$ cat src/rtl/key_165_rd.sv
// -----------------------------------------------------------------------------
// key_165_rd
//   Periodically scans a chain of cascaded 74HC165 parallel-in/serial-out
//   shift registers and presents the key state as a parallel vector.
//   A frame is: parallel load (LOAD), KEY_NUM shift clocks (SHIFT), and a
//   one-cycle update step (DONE). Inputs are pulled up, so a pressed key
//   reads 0 and the captured frame is inverted.
//
//   Optional feature: define KEY_165_DEBOUNCE_EN to require DEB_CNT
//   identical consecutive frames before key_val is updated. Without the
//   macro, key_val is rewritten after every frame.
//
// Ports
//   clk        in   sole clock
//   rst_n      in   asynchronous active-low reset
//   q7_165     in   serial data from the last 74HC165 in the chain
//   pl_165     out  active-low parallel load
//   cp_165     out  shift clock
//   ce_165     out  active-low clock enable
//   key_val    out  [KEY_NUM] debounced key state, 1 = pressed
//   key_vld    out  one-cycle pulse when key_val is written
//   key_press  out  [KEY_NUM] one-cycle pulse per bit on a 0->1 key_val edge
// -----------------------------------------------------------------------------
module key_165_rd #(
  parameter int unsigned CLK_DIV     = 25,
  parameter int unsigned KEY_NUM     = 16,
  parameter int unsigned SCAN_PERIOD = 1000000,
  parameter int unsigned DEB_CNT     = 3
) (
  input  logic               clk,
  input  logic               rst_n,
  input  logic               q7_165,
  output logic               pl_165,
  output logic               cp_165,
  output logic               ce_165,
  output logic [KEY_NUM-1:0] key_val,
  output logic               key_vld,
  output logic [KEY_NUM-1:0] key_press
);

  localparam int unsigned SCAN_W = $clog2(SCAN_PERIOD);
  localparam int unsigned DIV_W  = $clog2(2 * CLK_DIV);
  localparam int unsigned BIT_W  = $clog2(KEY_NUM);

  localparam logic [SCAN_W-1:0] SCAN_LAST = SCAN_W'(SCAN_PERIOD - 1);
  localparam logic [DIV_W-1:0]  DIV_LAST  = DIV_W'(2 * CLK_DIV - 1);
  localparam logic [DIV_W-1:0]  DIV_HIGH  = DIV_W'(CLK_DIV);
  localparam logic [DIV_W-1:0]  DIV_SAMP  = DIV_W'(CLK_DIV - 1);
  localparam logic [BIT_W-1:0]  BIT_LAST  = BIT_W'(KEY_NUM - 1);

  if (CLK_DIV < 1 || KEY_NUM < 8 || KEY_NUM > 32 || DEB_CNT < 1 ||
      SCAN_PERIOD <= 2 * CLK_DIV * (KEY_NUM + 1) + 2) begin : g_bad_param
    $error("key_165_rd: illegal parameter combination");
  end

  typedef enum logic [1:0] {IDLE, LOAD, SHIFT, DONE} state_e;

  state_e             state_q, state_d;
  logic [SCAN_W-1:0]  scan_q, scan_d;
  logic [DIV_W-1:0]   div_q, div_d;
  logic [BIT_W-1:0]   bit_q, bit_d;
  logic [KEY_NUM-1:0] raw_q, raw_d;
  logic               pl_q, pl_d;
  logic               cp_q, cp_d;
  logic               ce_q, ce_d;
  logic [KEY_NUM-1:0] key_val_q, key_val_d;
  logic               key_vld_q, key_vld_d;
  logic [KEY_NUM-1:0] key_press_q, key_press_d;
  logic [KEY_NUM-1:0] frame;
  logic               tick;
  logic               upd;

`ifdef KEY_165_DEBOUNCE_EN
  localparam int unsigned DEB_W = $clog2(DEB_CNT + 1);
  localparam logic [DEB_W-1:0] DEB_MAX  = DEB_W'(DEB_CNT);
  localparam logic [DEB_W-1:0] DEB_HIT  = DEB_W'(DEB_CNT - 1);

  logic [KEY_NUM-1:0] prev_q, prev_d;
  logic [DEB_W-1:0]   stab_q, stab_d;
  logic               match;
`endif

  assign tick  = (scan_q == SCAN_LAST);
  assign frame = ~raw_q;

  always_comb begin
    scan_d      = tick ? '0 : scan_q + 1'b1;
    state_d     = state_q;
    div_d       = div_q;
    bit_d       = bit_q;
    raw_d       = raw_q;
    key_val_d   = key_val_q;
    key_vld_d   = 1'b0;
    key_press_d = '0;
    upd         = 1'b0;
`ifdef KEY_165_DEBOUNCE_EN
    prev_d      = prev_q;
    stab_d      = stab_q;
    match       = 1'b0;
`endif

    case (state_q)
      IDLE: begin
        div_d = '0;
        bit_d = '0;
        if (tick) state_d = LOAD;
      end
      LOAD: begin
        if (div_q == DIV_LAST) begin
          div_d   = '0;
          state_d = SHIFT;
        end else begin
          div_d = div_q + 1'b1;
        end
      end
      SHIFT: begin
        // Last cycle of the cp low phase: data has settled since the previous rise.
        if (div_q == DIV_SAMP) raw_d = {raw_q[KEY_NUM-2:0], q7_165};
        if (div_q == DIV_LAST) begin
          div_d = '0;
          if (bit_q == BIT_LAST) state_d = DONE;
          else                   bit_d   = bit_q + 1'b1;
        end else begin
          div_d = div_q + 1'b1;
        end
      end
      DONE: begin
        state_d = IDLE;
`ifdef KEY_165_DEBOUNCE_EN
        match  = (frame == prev_q);
        prev_d = frame;
        if (!match)                stab_d = '0;
        else if (stab_q != DEB_MAX) stab_d = stab_q + 1'b1;
        // Fire only on the frame that first completes the stable run.
        upd = (stab_d == DEB_HIT) && (!match || stab_q != DEB_HIT) &&
              (frame != key_val_q);
`else
        upd = 1'b1;
`endif
        if (upd) begin
          key_val_d   = frame;
          key_vld_d   = 1'b1;
          key_press_d = frame & ~key_val_q;
        end
      end
      default: state_d = IDLE;
    endcase

    // Outputs are registered from the next state so they align with state_q.
    pl_d = (state_d != LOAD);
    ce_d = (state_d != SHIFT);
    cp_d = (state_d == SHIFT) && (div_d >= DIV_HIGH);
  end

  always_ff @(posedge clk or negedge rst_n) begin
    if (!rst_n) begin
      state_q     <= IDLE;
      scan_q      <= '0;
      div_q       <= '0;
      bit_q       <= '0;
      raw_q       <= '0;
      pl_q        <= 1'b1;
      cp_q        <= 1'b0;
      ce_q        <= 1'b1;
      key_val_q   <= '0;
      key_vld_q   <= 1'b0;
      key_press_q <= '0;
`ifdef KEY_165_DEBOUNCE_EN
      prev_q      <= '0;
      stab_q      <= '0;
`endif
    end else begin
      state_q     <= state_d;
      scan_q      <= scan_d;
      div_q       <= div_d;
      bit_q       <= bit_d;
      raw_q       <= raw_d;
      pl_q        <= pl_d;
      cp_q        <= cp_d;
      ce_q        <= ce_d;
      key_val_q   <= key_val_d;
      key_vld_q   <= key_vld_d;
      key_press_q <= key_press_d;
`ifdef KEY_165_DEBOUNCE_EN
      prev_q      <= prev_d;
      stab_q      <= stab_d;
`endif
    end
  end

  assign pl_165    = pl_q;
  assign cp_165    = cp_q;
  assign ce_165    = ce_q;
  assign key_val   = key_val_q;
  assign key_vld   = key_vld_q;
  assign key_press = key_press_q;

endmodule

$ cat config.mk
export PLATFORM = ihp-sg13g2
export DESIGN_NAME = key_165_rd
export DESIGN_NICKNAME = d
export VERILOG_FILES = /design/src/rtl/key_165_rd.sv
export SDC_FILE = /design/constraint.sdc
export NUM_CORES = 1
export LEC_CHECK = 0
export BUFFER_PORTS_ARGS = -buffer_cell sg13g2_buf_2
export CELL_PAD_IN_SITES_DETAIL_PLACEMENT = 0
export CELL_PAD_IN_SITES_GLOBAL_PLACEMENT = 2
export CORE_MARGIN = 18
export CORE_UTILIZATION = 41
export DETAILED_ROUTE_END_ITERATION = 7
export PLACE_DENSITY_LB_ADDON = 0.1
export SLEW_MARGIN = 0
export SYNTH_ARGS = -nofsm -noshare
export SYNTH_HDL_FRONTEND = slang
export SYNTH_SLANG_ARGS = --single-unit
export TNS_END_PERCENT = 20
$ cat constraint.sdc
create_clock -name clk -period 1.5 [get_ports clk]
set_input_delay 0.15 -clock clk [delete_from_list [all_inputs] [get_ports clk]]
set_output_delay 0.15 -clock clk [all_outputs]
set_load 0.05 [all_outputs]
# Word-level counts from Yosys, hierarchy flattened

Cells that the tools add are included.

Add/subtract/negate cells: 3
Multipliers: 0
Div/mod/pow operators: 0
Order comparisons: 1
Equality and inequality tests: 12
Shift-type cells: 0
Mux-type cells: 13
Bitwise gates (word level): 3
Reduce and logical (&&, ||, !) cells: 6

Operator list:

| cell                    | count |
|---|---|
| $not A16 Y16            | 2 |
| $add A20 B1 Y20 const B | 1 |
| $eq A20 B20 Y1 const B  | 1 |
| $mux W20                | 1 |
| $and A16 B16 Y16        | 1 |
| $mux W16                | 1 |
| $pmux W6 S2             | 1 |
| $mux W2                 | 4 |
| $mux W4                 | 2 |
| $pmux W2 S4             | 1 |
| $pmux W4 S2             | 1 |
| $add A6 B1 Y6 const B   | 1 |
| $eq A2 B2 Y1 const B    | 3 |
| $eq A6 B5 Y1 const B    | 1 |
| $eq A6 B6 Y1 const B    | 1 |
| $ge A6 B5 Y1 const B    | 1 |
| $mux W6                 | 1 |
| $ne A2 B2 Y1 const B    | 3 |
| $add A4 B1 Y4 const B   | 1 |
| $eq A4 B4 Y1 const B    | 1 |
| $reduce_and A3 Y1       | 1 |
| $eq A2 B1 Y1 const B    | 1 |
| $logic_not A2 Y1        | 1 |
| $ne A2 B1 Y1 const B    | 1 |
| 5 further kinds         | 5 |

Register bits: 84
Latch bits: 0
Memory bits (writable): 0
Bits in read-only memories: 0
Memories: 0

# Logic depth before layout (Yosys ltp)

Gate-level depths: netlist of the first run.

Word-level depth: 6
Gate-level depth with buffers: 6
Gate-level depth less buffers: 5

# Worst setup path before layout of the first run

Ideal clock, no wire load.

Path type: reg2reg
From: register scan_q[0]
To: register scan_q[18]
Arrival time: 1.016 ns
Data required time: 1.378 ns
Slack: 0.362 ns
Stages on the path, launching flop included: 7
Path buffers: 1
Clock period less this slack: 1.138 ns
Cell sequence: dfrbpq_1 and4_2 and3_1 buf_8 nand3_1 nor2_2 mux2_1

Longest elaborated chain between the ends: 2
Elaborated cells between the ends (all ways): 3
Those cells by class: add/sub: 1; eq/ne: 1; mux: 1

RTL lines:

| item                                              | line   | text |
|---|---|---|
| from (decl)                                       | 59     | `logic [SCAN_W-1:0] scan_q, scan_d;` |
| from (signal assigned)                            | 174    | `scan_q <= scan_d;` |
| $add A20 B1 Y20 or $eq A20 B20 Y1 (tied branches) | 87, 83 |  |
| $mux W20 (*)                                      | 87     | `scan_d = tick ? '0 : scan_q + 1'b1;` |
| named net scan_d[18]                              | 59     |  |

The timed path passes the listed nets; every way through them passes the cells marked *.
A chain may end at the register's enable or synchronous reset.

# Worst setup path in the final report of the first run

Ends and elaborated chain as after synthesis.

==> results by group, run 1 <==
Drt
  – Metal2 WL: 5.24 mm
  – Routed vias: 2274
  – Routed Metal3 length: 4.27 mm
  – Routed Wire Length: 9.53 mm
  – Vias/cell: 5.95
  – Antenna Nets Post-Route: 0
  – DR pass1 iterations: 4
  – DRC: 0
  – WL/cell: 24.9 um
  – DR WL Metal4: 18 um
  – Initial DRC Count: 111

Synthesis
  – Top-count cell post-synth: dfrbpq_1
  – Synth top area share: 65.4%
  – #FFs+latches synth: 84
  – Synth cell count leaders: dfrbpq_1, nand2_1, o21ai_1
  – Post-Synthesis Cells: 297
  – Ys flop type: dfrbpq_1
  – Cell variety after synth: 31
  – Synthesized net count: 300
  – Sequential fraction of the synthesis area: 65.4%
  – Mean area per synthesized cell: 21.2 um^2
  – Ys Warns: 1
  – Synth area leaders: dfrbpq_1, mux2_1, nand2_1
  – Mapped Area: 6300 um^2
  – Synth area leader: dfrbpq_1

Worst setup path
  – CP delay by family, top: simple AND/OR/NAND/NOR gates
  – Max incr delay on CP: 0.25 ns
  – Crit path buf inv count: 0
  – CP max-delay cell: and3_1
  – Crit path launch: scan_q[0]$_DFF_PN0_
  – Worst path cell trace: and4_2 -> and3_1 -> nand3_1 -> nor2_2 -> mux2_1
  – CP required: 1.72 ns
  – Worst EP arrival: 1.50 ns
  – Setup CP Type: reg -> reg
  – Startpoint types: flop
  – RR Startpoint: scan_q[0]$_DFF_PN0_
  – Crit Path Max Fanout: 8
  – Setup crit end kind: flop

Die
  – Tapcells: 0
  – Initial core utilization: 42.2%
  – Die H: 160 um
  – Row cnt: 32
  – Ports: 39
  – Die ar.: 25600 um^2
  – Core area: 14900 um^2
  – Die X: 160 um

Run status
  – Run status: complete, but fails checks
  – Failing checks: max-fanout violations

Global routing
  – Number of antenna violations at the first check in global routing: 0
  – Vias in the first global route: 2522
  – First-pass GRT wire length: 16.1 mm
  – Largest net degree at the start of global routing: 17
  – Total congestion overflow: 0
  – GRT Util Overall: 5.46%

Timing
  – Highest clock rate: 0.778 GHz
  – Skew final: 0.00648 ns
  – Final setup fails: 0
  – Min cycle time layout: 1.29 ns
  – Measured slew at the worst slew-check pin: 0.254 ns
  – RSZ-0062 raised after global routing: false
  – Final worst setup slack: 0.214 ns
  – Max-slew headroom: 89.9%
  – Max-fanout violation count: 1
  – Final Hold Vio Count: 0
  – Final period utilization: 85.7%
  – Setup TNS: 0 ns
  – Final slew viol count: 0

Pwr
  – Sw frac: 13.8%
  – Register share of total power: 67.5%
  – Net Switching: 619 uW
  – Max VDD drop: 5840 uV
  – Clk pwr share: 31.7%
  – LEAKAGE: 0.516 uW
  – Cell Int Power: 3850 uW
  – PnR Total Power: 4470 uW
  – PwrDens: 620 nW/um^2
  – Combinational Power Share: 0.9%

Clocking
  – Clock Latency Late Sink: 0.33 ns
  – Clock transition at path regs: 0.04 ns
  – # H-tree levels: 4
  – CTS tree: built
  – Clock sinks: 84
  – Clock root cell: buf_4
  – Num CTS Buffers: 17
  – Clk buf depth: 2
  – # Post-CTS Setup Buffers: 0

Finish
  – ANT cells: 0
  – Share of cells above drive strength 1: 16.2%
  – Fin nets: 375
  – Syn-to-layout area delta: 14.5%

Run
  – Max-cap violation count: 0

Place
  – Port bufs: 38
  – RD Place Congestion: 0.469
  – Dpl ws: 0.212 ns
  – Hpwl dp: 6.81 mm

Min path
  – Hold Path Class: in -> async
## worst paths after layout
path | end | depth (start not counted) | slack, ns
min in group clk | key_press[4]$_DFF_PN0_ | 1 | 0.27
worst max register to register | scan_q[18]$_DFF_PN0_ | 5 | 0.21
max in group asynchronous | key_val[14]$_DFFE_PN0P_ | 3 | 0.97
worst min-delay path | div_q[0]$_DFF_PN0_ | 1 | 0.06
worst max-delay path | scan_q[18]$_DFF_PN0_ | 5 | 0.21
worst min register to register | key_press[4]$_DFF_PN0_ | 1 | 0.27
## sequential cells by signal (all words and copies together) (netlist names), 2 cells and up
signal	flops
bit_q	4
state_q	2
div_q	6
raw_q	16
key_val	16
scan_q	20
key_press	16
## power groups by stage
stage	clock network (uW)	logic [uW]	registers (uW)
3_3_place_gp	0	39.9	3050
3_5_place_dp	0	39.9	3050
4_1_cts	1460	41.8	3010
5_1_grt	1550	45.3	3010
6_report	1420	40.0	3020
2_1_floorplan	0	0.672	3050
## layout by cell type (no fill, tap or decap), types with 3 or more instances in the layout
cell type	count
a21o_1	4
a21oi_1	8
and3_1	5
and4_2	3
buf_1	28
buf_2	40
buf_8	16
dfrbpq_1	84
inv_1	22
mux2_1	17
nand2_1	34
nand2b_1	4
nand3_1	10
nand3b_1	3
nand4_1	5
nor2_1	15
nor2b_1	4
nor3_1	21
nor4_1	4
o21ai_1	23
xnor2_1	12
xor2_1	5
## through the flow
step,instances,hold WS (ns),instance area (um^2),utilization (%)
floorplan,297,0.247,6300,-
CTS,382,0.0585,7210,48.3
finish,382,0.0599,7210,48.3
global route,382,0.0445,7210,48.3
detailed placement,352,0.257,6730,45.1
global placement,352,0.261,6730,45.1
## kinds of logic after synthesis
family	synth area share (%)
and+or+nand+nor	16.8
DFF	65.4
AOI/OAI and AO/OA	6.08
buffers and inverters	2.91
xor gates and xnor gates	3.92
muxes	4.90
## routing by layer
| metal | share of wire [%] | track usage (%) |
|---|---|---|
| Metal2 | 55 | 13.5 |
| Metal4 | 0.19 | 0 |
| Metal5 | 0 | 0 |
| Metal3 | 45 | 8.88 |
## timing repair
action,in CTS,in global routing
hold endpoints to repair,1,0
hold buffers,1,0
gates resized for setup,0,0
## area by class of cell
| type | count | area (um^2) |
|---|---|---|
| repair buffers | 69 | 582 |
| clock inverters | 12 | 65.3 |
| multi-input cells | 190 | 2000 |
| clock buffers | 17 | 392 |
| fillers | 874 | 7710 |
| inverters | 10 | 54.4 |
| flip-flops and latches | 84 | 4120 |
## worst reg2reg max path, stage by stage (launching register included)
cell and delay [ns]:
dfrbpq_1 0.22, and4_2 0.24, and3_1 0.25, nand3_1 0.22
nor2_2 0.08, mux2_1 0.16
Power figures use the tool's default switching activity.
==> run 2, diff against run 1 <==
Clock period 1.5 ns to 1.4 ns, I/O delays scaled along.
==> results by group, run 2 (synthesis gave the netlist of run 1 again) <==
Die
  – Die H: 160 um
  – Tapcells: 0
  – Row cnt: 32
  – Die ar.: 25600 um^2
  – Core area: 14900 um^2
  – Die X: 160 um
  – Ports: 39
  – Initial core utilization: 42.2%

Timing
  – Max-slew headroom: 90.0%
  – Final worst setup slack: 0.139 ns
  – RSZ-0062 raised after global routing: false
  – Worst Hold Slack: 0.0220 ns
  – Measured slew at the worst slew-check pin: 0.251 ns
  – Skew final: 0.00303 ns
  – Final slew viol count: 0
  – Setup TNS: 0 ns
  – Min cycle time layout: 1.26 ns
  – Max-fanout violation count: 1
  – Final period utilization: 90.0%
  – Highest clock rate: 0.793 GHz
  – Final Hold Vio Count: 0
  – Final setup fails: 0

Worst setup path
  – CP required: 1.62 ns
  – Setup CP Type: reg -> reg
  – R2R Path End: scan_q[18]$_DFF_PN0_
  – Startpoint types: flop
  – Crit path launch: scan_q[0]$_DFF_PN0_
  – Setup crit end kind: flop
  – R2R depth: 5
  – R2R setup slack: 0.14 ns
  – RR Startpoint: scan_q[0]$_DFF_PN0_
  – Worst EP arrival: 1.48 ns
  – Crit Path Max Fanout: 6
  – Capture point of the worst path: scan_q[18]$_DFF_PN0_

Clocking
  – # Post-CTS Setup Buffers: 0
  – Num CTS Buffers: 17
  – Clock Latency Late Sink: 0.33 ns
  – CTS tree: built
  – Clock transition at path regs: 0.04 ns
  – Gates resized, CTS repair: 0
  – # H-tree levels: 4
  – Clock sinks: 84
  – Clk buf depth: 2
  – CTS Hold Bufs: 1
  – Clock root cell: buf_4

Finish
  – Syn-to-layout area delta: 15.1%
  – Max FFs per register: 20
  – ANT cells: 0
  – Most frequent cells in the layout: dfrbpq_1, buf_2, nand2_1, buf_1, o21ai_1
  – Share of cells above drive strength 1: 16.8%
  – Final std cells w/o fill: 386
  – Fin nets: 379
  – Commonest non-fill, non-tap cell in the layout: dfrbpq_1
  – Largest Register: scan_q

Pwr
  – Sw frac: 13.8%
  – Register share of total power: 67.4%
  – Max VDD drop: 4930 uV
  – LEAKAGE: 0.517 uW
  – PnR Total Power: 4790 uW
  – Clk pwr share: 31.7%
  – Cell Int Power: 4130 uW
  – Net Switching: 664 uW
  – Combinational Power Share: 0.9%
  – PwrDens: 661 nW/um^2

Run status
  – Failing checks: max-fanout violations
  – Run status: complete, but fails checks

Global routing
  – GRT Util Overall: 5.31%
  – Total congestion overflow: 0
  – Vias in the first global route: 2552
  – Number of antenna violations at the first check in global routing: 0
  – Largest net degree at the start of global routing: 17
  – First-pass GRT wire length: 15.6 mm

Drt
  – Vias/cell: 5.97
  – DR pass1 iterations: 4
  – Initial DRC Count: 81
  – WL/cell: 24.2 um
  – Routed vias: 2303
  – Antenna Nets Post-Route: 0
  – Routed Wire Length: 9.33 mm
  – DRC: 0

Run
  – Max-cap violation count: 0

Place
  – RD Place Congestion: 0.469
  – Port bufs: 38
  – Hpwl dp: 6.71 mm
  – Placed cell count: 356
  – Dpl ws: 0.138 ns

Min path
  – Hold Path Class: in -> async
==> run 2: cell count changes in the layout (fill, tap and decap cells not counted), sizes merged <==
| cell | delta |
|---|---|
| buf | +4 |
==> run 2: final cells by class <==
type	count	area, um^2
flip-flops and latches	84	4120
clock buffers	17	392
repair buffers	73	622
clock inverters	12	65.3
fillers	860	7670
inverters	10	54.4
multi-input cells	190	2000
==> run 2: power groups by stage <==
| stage | clock (uW) | combinational (uW) | sequential [uW] |
|---|---|---|---|
| floorplan | 0 | 0.718 | 3270 |
| global placement | 0 | 44.2 | 3270 |
| detailed placement | 0 | 44.9 | 3270 |
| CTS | 1570 | 46.8 | 3230 |
| global route | 1670 | 50.3 | 3230 |
| finish | 1520 | 44.8 | 3230 |
==> run 2: routing by layer <==
| metal | vias up | wire length [um] | GRT usage (%) |
|---|---|---|---|
| Metal3 | 14 | 4310 | 8.99 |
| Metal4 | 0 | 29 | 0 |
| Metal5 | - | 0 | 0 |
| Metal2 | 1030 | 4990 | 12.6 |
| Metal1 | 1259 | - | - |
==> run 2: worst max-delay path, stage by stage, from the launching register on <==
cell and delay [ns]:
dfrbpq_1 0.22, and4_2 0.23, and3_1 0.22, nand3_1 0.23
nor2_2 0.09, mux2_1 0.16
==> run 2: how the worst min path moves through the flow <==
stage,endpoint,cells past startpoint
final,state_q[1]$_DFF_PN0_,1
after global routing,state_q[1]$_DFF_PN0_,1
after CTS,state_q[1]$_DFF_PN0_,1
after detailed placement,key_press[11]$_DFF_PN0_,1
after global placement,key_press[2]$_DFF_PN0_,1
after floorplan,bit_q[0]$_DFFE_PN0P_,0
==> run 2: stage by stage <==
step	utilization (%)	area, um^2
floorplan	-	6300
CTS	48.6	7250
global placement	45.4	6770
detailed placement	45.4	6770
global route	48.6	7250
finish	48.6	7250
==> run 3, diff against run 2 <==
Settings changed: CORE_ASPECT_RATIO from default to 1.5.
==> results by group, run 3 (synthesis gave the netlist of run 1 again) <==
Clocking
  – CTS tree: built
  – Clock sinks: 84
  – Num CTS Buffers: 17
  – # H-tree levels: 4
  – Clock Latency Late Sink: 0.30 ns
  – # Post-CTS Setup Buffers: 0
  – Gates resized, CTS repair: 0
  – Clk buf depth: 2
  – CTS Hold Bufs: 0
  – Clock root cell: buf_8
  – Clock transition at path regs: 0.03 ns

Die
  – Die X: 137 um
  – Initial core utilization: 42.4%
  – Tapcells: 0
  – Ports: 39
  – Die ar.: 25800 um^2
  – Core area: 14900 um^2
  – Die H: 188 um
  – Row cnt: 39

Worst setup path
  – Crit path launch: scan_q[0]$_DFF_PN0_
  – Setup CP Type: reg -> reg
  – R2R Path End: scan_q[18]$_DFF_PN0_
  – Capture point of the worst path: scan_q[18]$_DFF_PN0_
  – CP required: 1.58 ns
  – R2R setup slack: 0.18 ns
  – RR Startpoint: scan_q[0]$_DFF_PN0_
  – Setup crit end kind: flop
  – Crit Path Max Fanout: 8
  – Worst EP arrival: 1.40 ns
  – Startpoint types: flop
  – R2R depth: 6

Pwr
  – LEAKAGE: 0.502 uW
  – Max VDD drop: 4820 uV
  – PwrDens: 757 nW/um^2

Drt
  – Routed Wire Length: 9.69 mm
  – DRC: 0
  – DR WL Metal4: 149 um
  – Routed vias: 2321
  – DR pass1 iterations: 4
  – Vias/cell: 6.00
  – Routed Metal3 length: 3.97 mm
  – Antenna Nets Post-Route: 0
  – WL/cell: 25.0 um
  – Initial DRC Count: 103
  – Metal2 WL: 5.58 mm

Global routing
  – Vias in the first global route: 2451
  – GRT Util Overall: 5.63%
  – Largest net degree at the start of global routing: 17
  – Total congestion overflow: 0
  – Number of antenna violations at the first check in global routing: 0
  – First-pass GRT wire length: 15.9 mm

Place
  – Dpl ws: 0.126 ns
  – Hpwl dp: 7.16 mm
  – Placed inst area: 6800 um^2
  – RD Place Congestion: 0.467
  – Port bufs: 38

Finish
  – Syn-to-layout area delta: 21.2%
  – ANT cells: 0
  – Fillers: 814
  – Share of cells above drive strength 1: 17.1%
  – Commonest non-fill, non-tap cell in the layout: dfrbpq_1
  – Max FFs per register: 20
  – Final core occ: 51.3%
  – Most frequent cells in the layout: dfrbpq_1, buf_2, nand2_1, buf_1, o21ai_1
  – Largest Register: scan_q
  – Fin nets: 380
  – Final instance area: 7630 um^2

Run
  – Max-cap violation count: 0

Timing
  – Final period utilization: 87.1%
  – Min cycle time layout: 1.22 ns
  – Skew final: 0.0112 ns
  – Max-fanout violation count: 1
  – Final slew viol count: 0
  – Worst Hold Slack: 0.0344 ns
  – Highest clock rate: 0.820 GHz
  – Final setup fails: 0
  – Setup TNS: 0 ns
  – Final worst setup slack: 0.180 ns
  – Final Hold Vio Count: 0
  – RSZ-0062 raised after global routing: false
  – Max-slew headroom: 87.6%
  – Measured slew at the worst slew-check pin: 0.310 ns

Min path
  – Hold Path Class: in -> reg

Run status
  – Failing checks: max-fanout violations
  – Run status: complete, but fails checks
[run 3: cell count changes in the layout (fill, tap and decap cells not counted), sizes merged]
| cell | delta |
|---|---|
| buf | +2 |
| dlygate4sd3 | -1 |
[run 3: stage by stage]
step / cells / power, uW
3_5_place_dp: 357 / 3310
2_1_floorplan: 297 / 3270
3_3_place_gp: 357 / 3310
5_1_grt: 387 / 5930
6_report: 387 / 5780
4_1_cts: 386 / 5830
[run 3: critical path, cell delays in order, from the launching register on]
cell,delay (ns)
dfrbpq_1,0.22
and4_2,0.23
and3_1,0.23
nand3_1,0.12
buf_4,0.10
nor2_2,0.05
mux2_1,0.16
[run 3: how the worst min path moves through the flow]
| stage | startpoint | endpoint | depth (start not counted) |
|---|---|---|---|
| 2_1_floorplan | rst_n | bit_q[0]$_DFFE_PN0P_ | 0 |
| 3_3_place_gp | key_val[0]$_DFFE_PN0P_ | key_press[0]$_DFF_PN0_ | 1 |
| 3_5_place_dp | key_val[2]$_DFFE_PN0P_ | key_press[2]$_DFF_PN0_ | 1 |
| 4_1_cts | q7_165 | raw_q[0]$_DFFE_PN0P_ | 2 |
| 5_1_grt | q7_165 | raw_q[0]$_DFFE_PN0P_ | 2 |
| 6_report | q7_165 | raw_q[0]$_DFFE_PN0P_ | 2 |
[run 3: per-layer routing]
| metal | up-vias | part of all wire [%] | track usage [%] |
|---|---|---|---|
| Metal3 | 29 | 41 | 8.38 |
| Metal2 | 1024 | 58 | 15.0 |
| Metal1 | 1268 | - | - |
| Metal4 | 0 | 1.5 | 0 |
| Metal5 | - | 0 | 0 |
[run 3: power breakdown]
part / total (uW) / switching (uW) / internal, uW
Clock: 2500 / 760 / 1730
Sequential: 3240 / 0.811 / 3240
Combinational: 43.8 / 33.2 / 10.7
[run 3: area by class of cell]
| type | count | area [um^2] | share of cell area (%) |
|---|---|---|---|
| repair buffers | 74 | 648 | 8.49 |
| clock buffers | 17 | 749 | 9.82 |
| inverters | 10 | 54.4 | 0.713 |
| flip-flops and latches | 84 | 4120 | 53.9 |
| multi-input cells | 190 | 2000 | 26.2 |
| clock inverters | 12 | 65.3 | 0.856 |
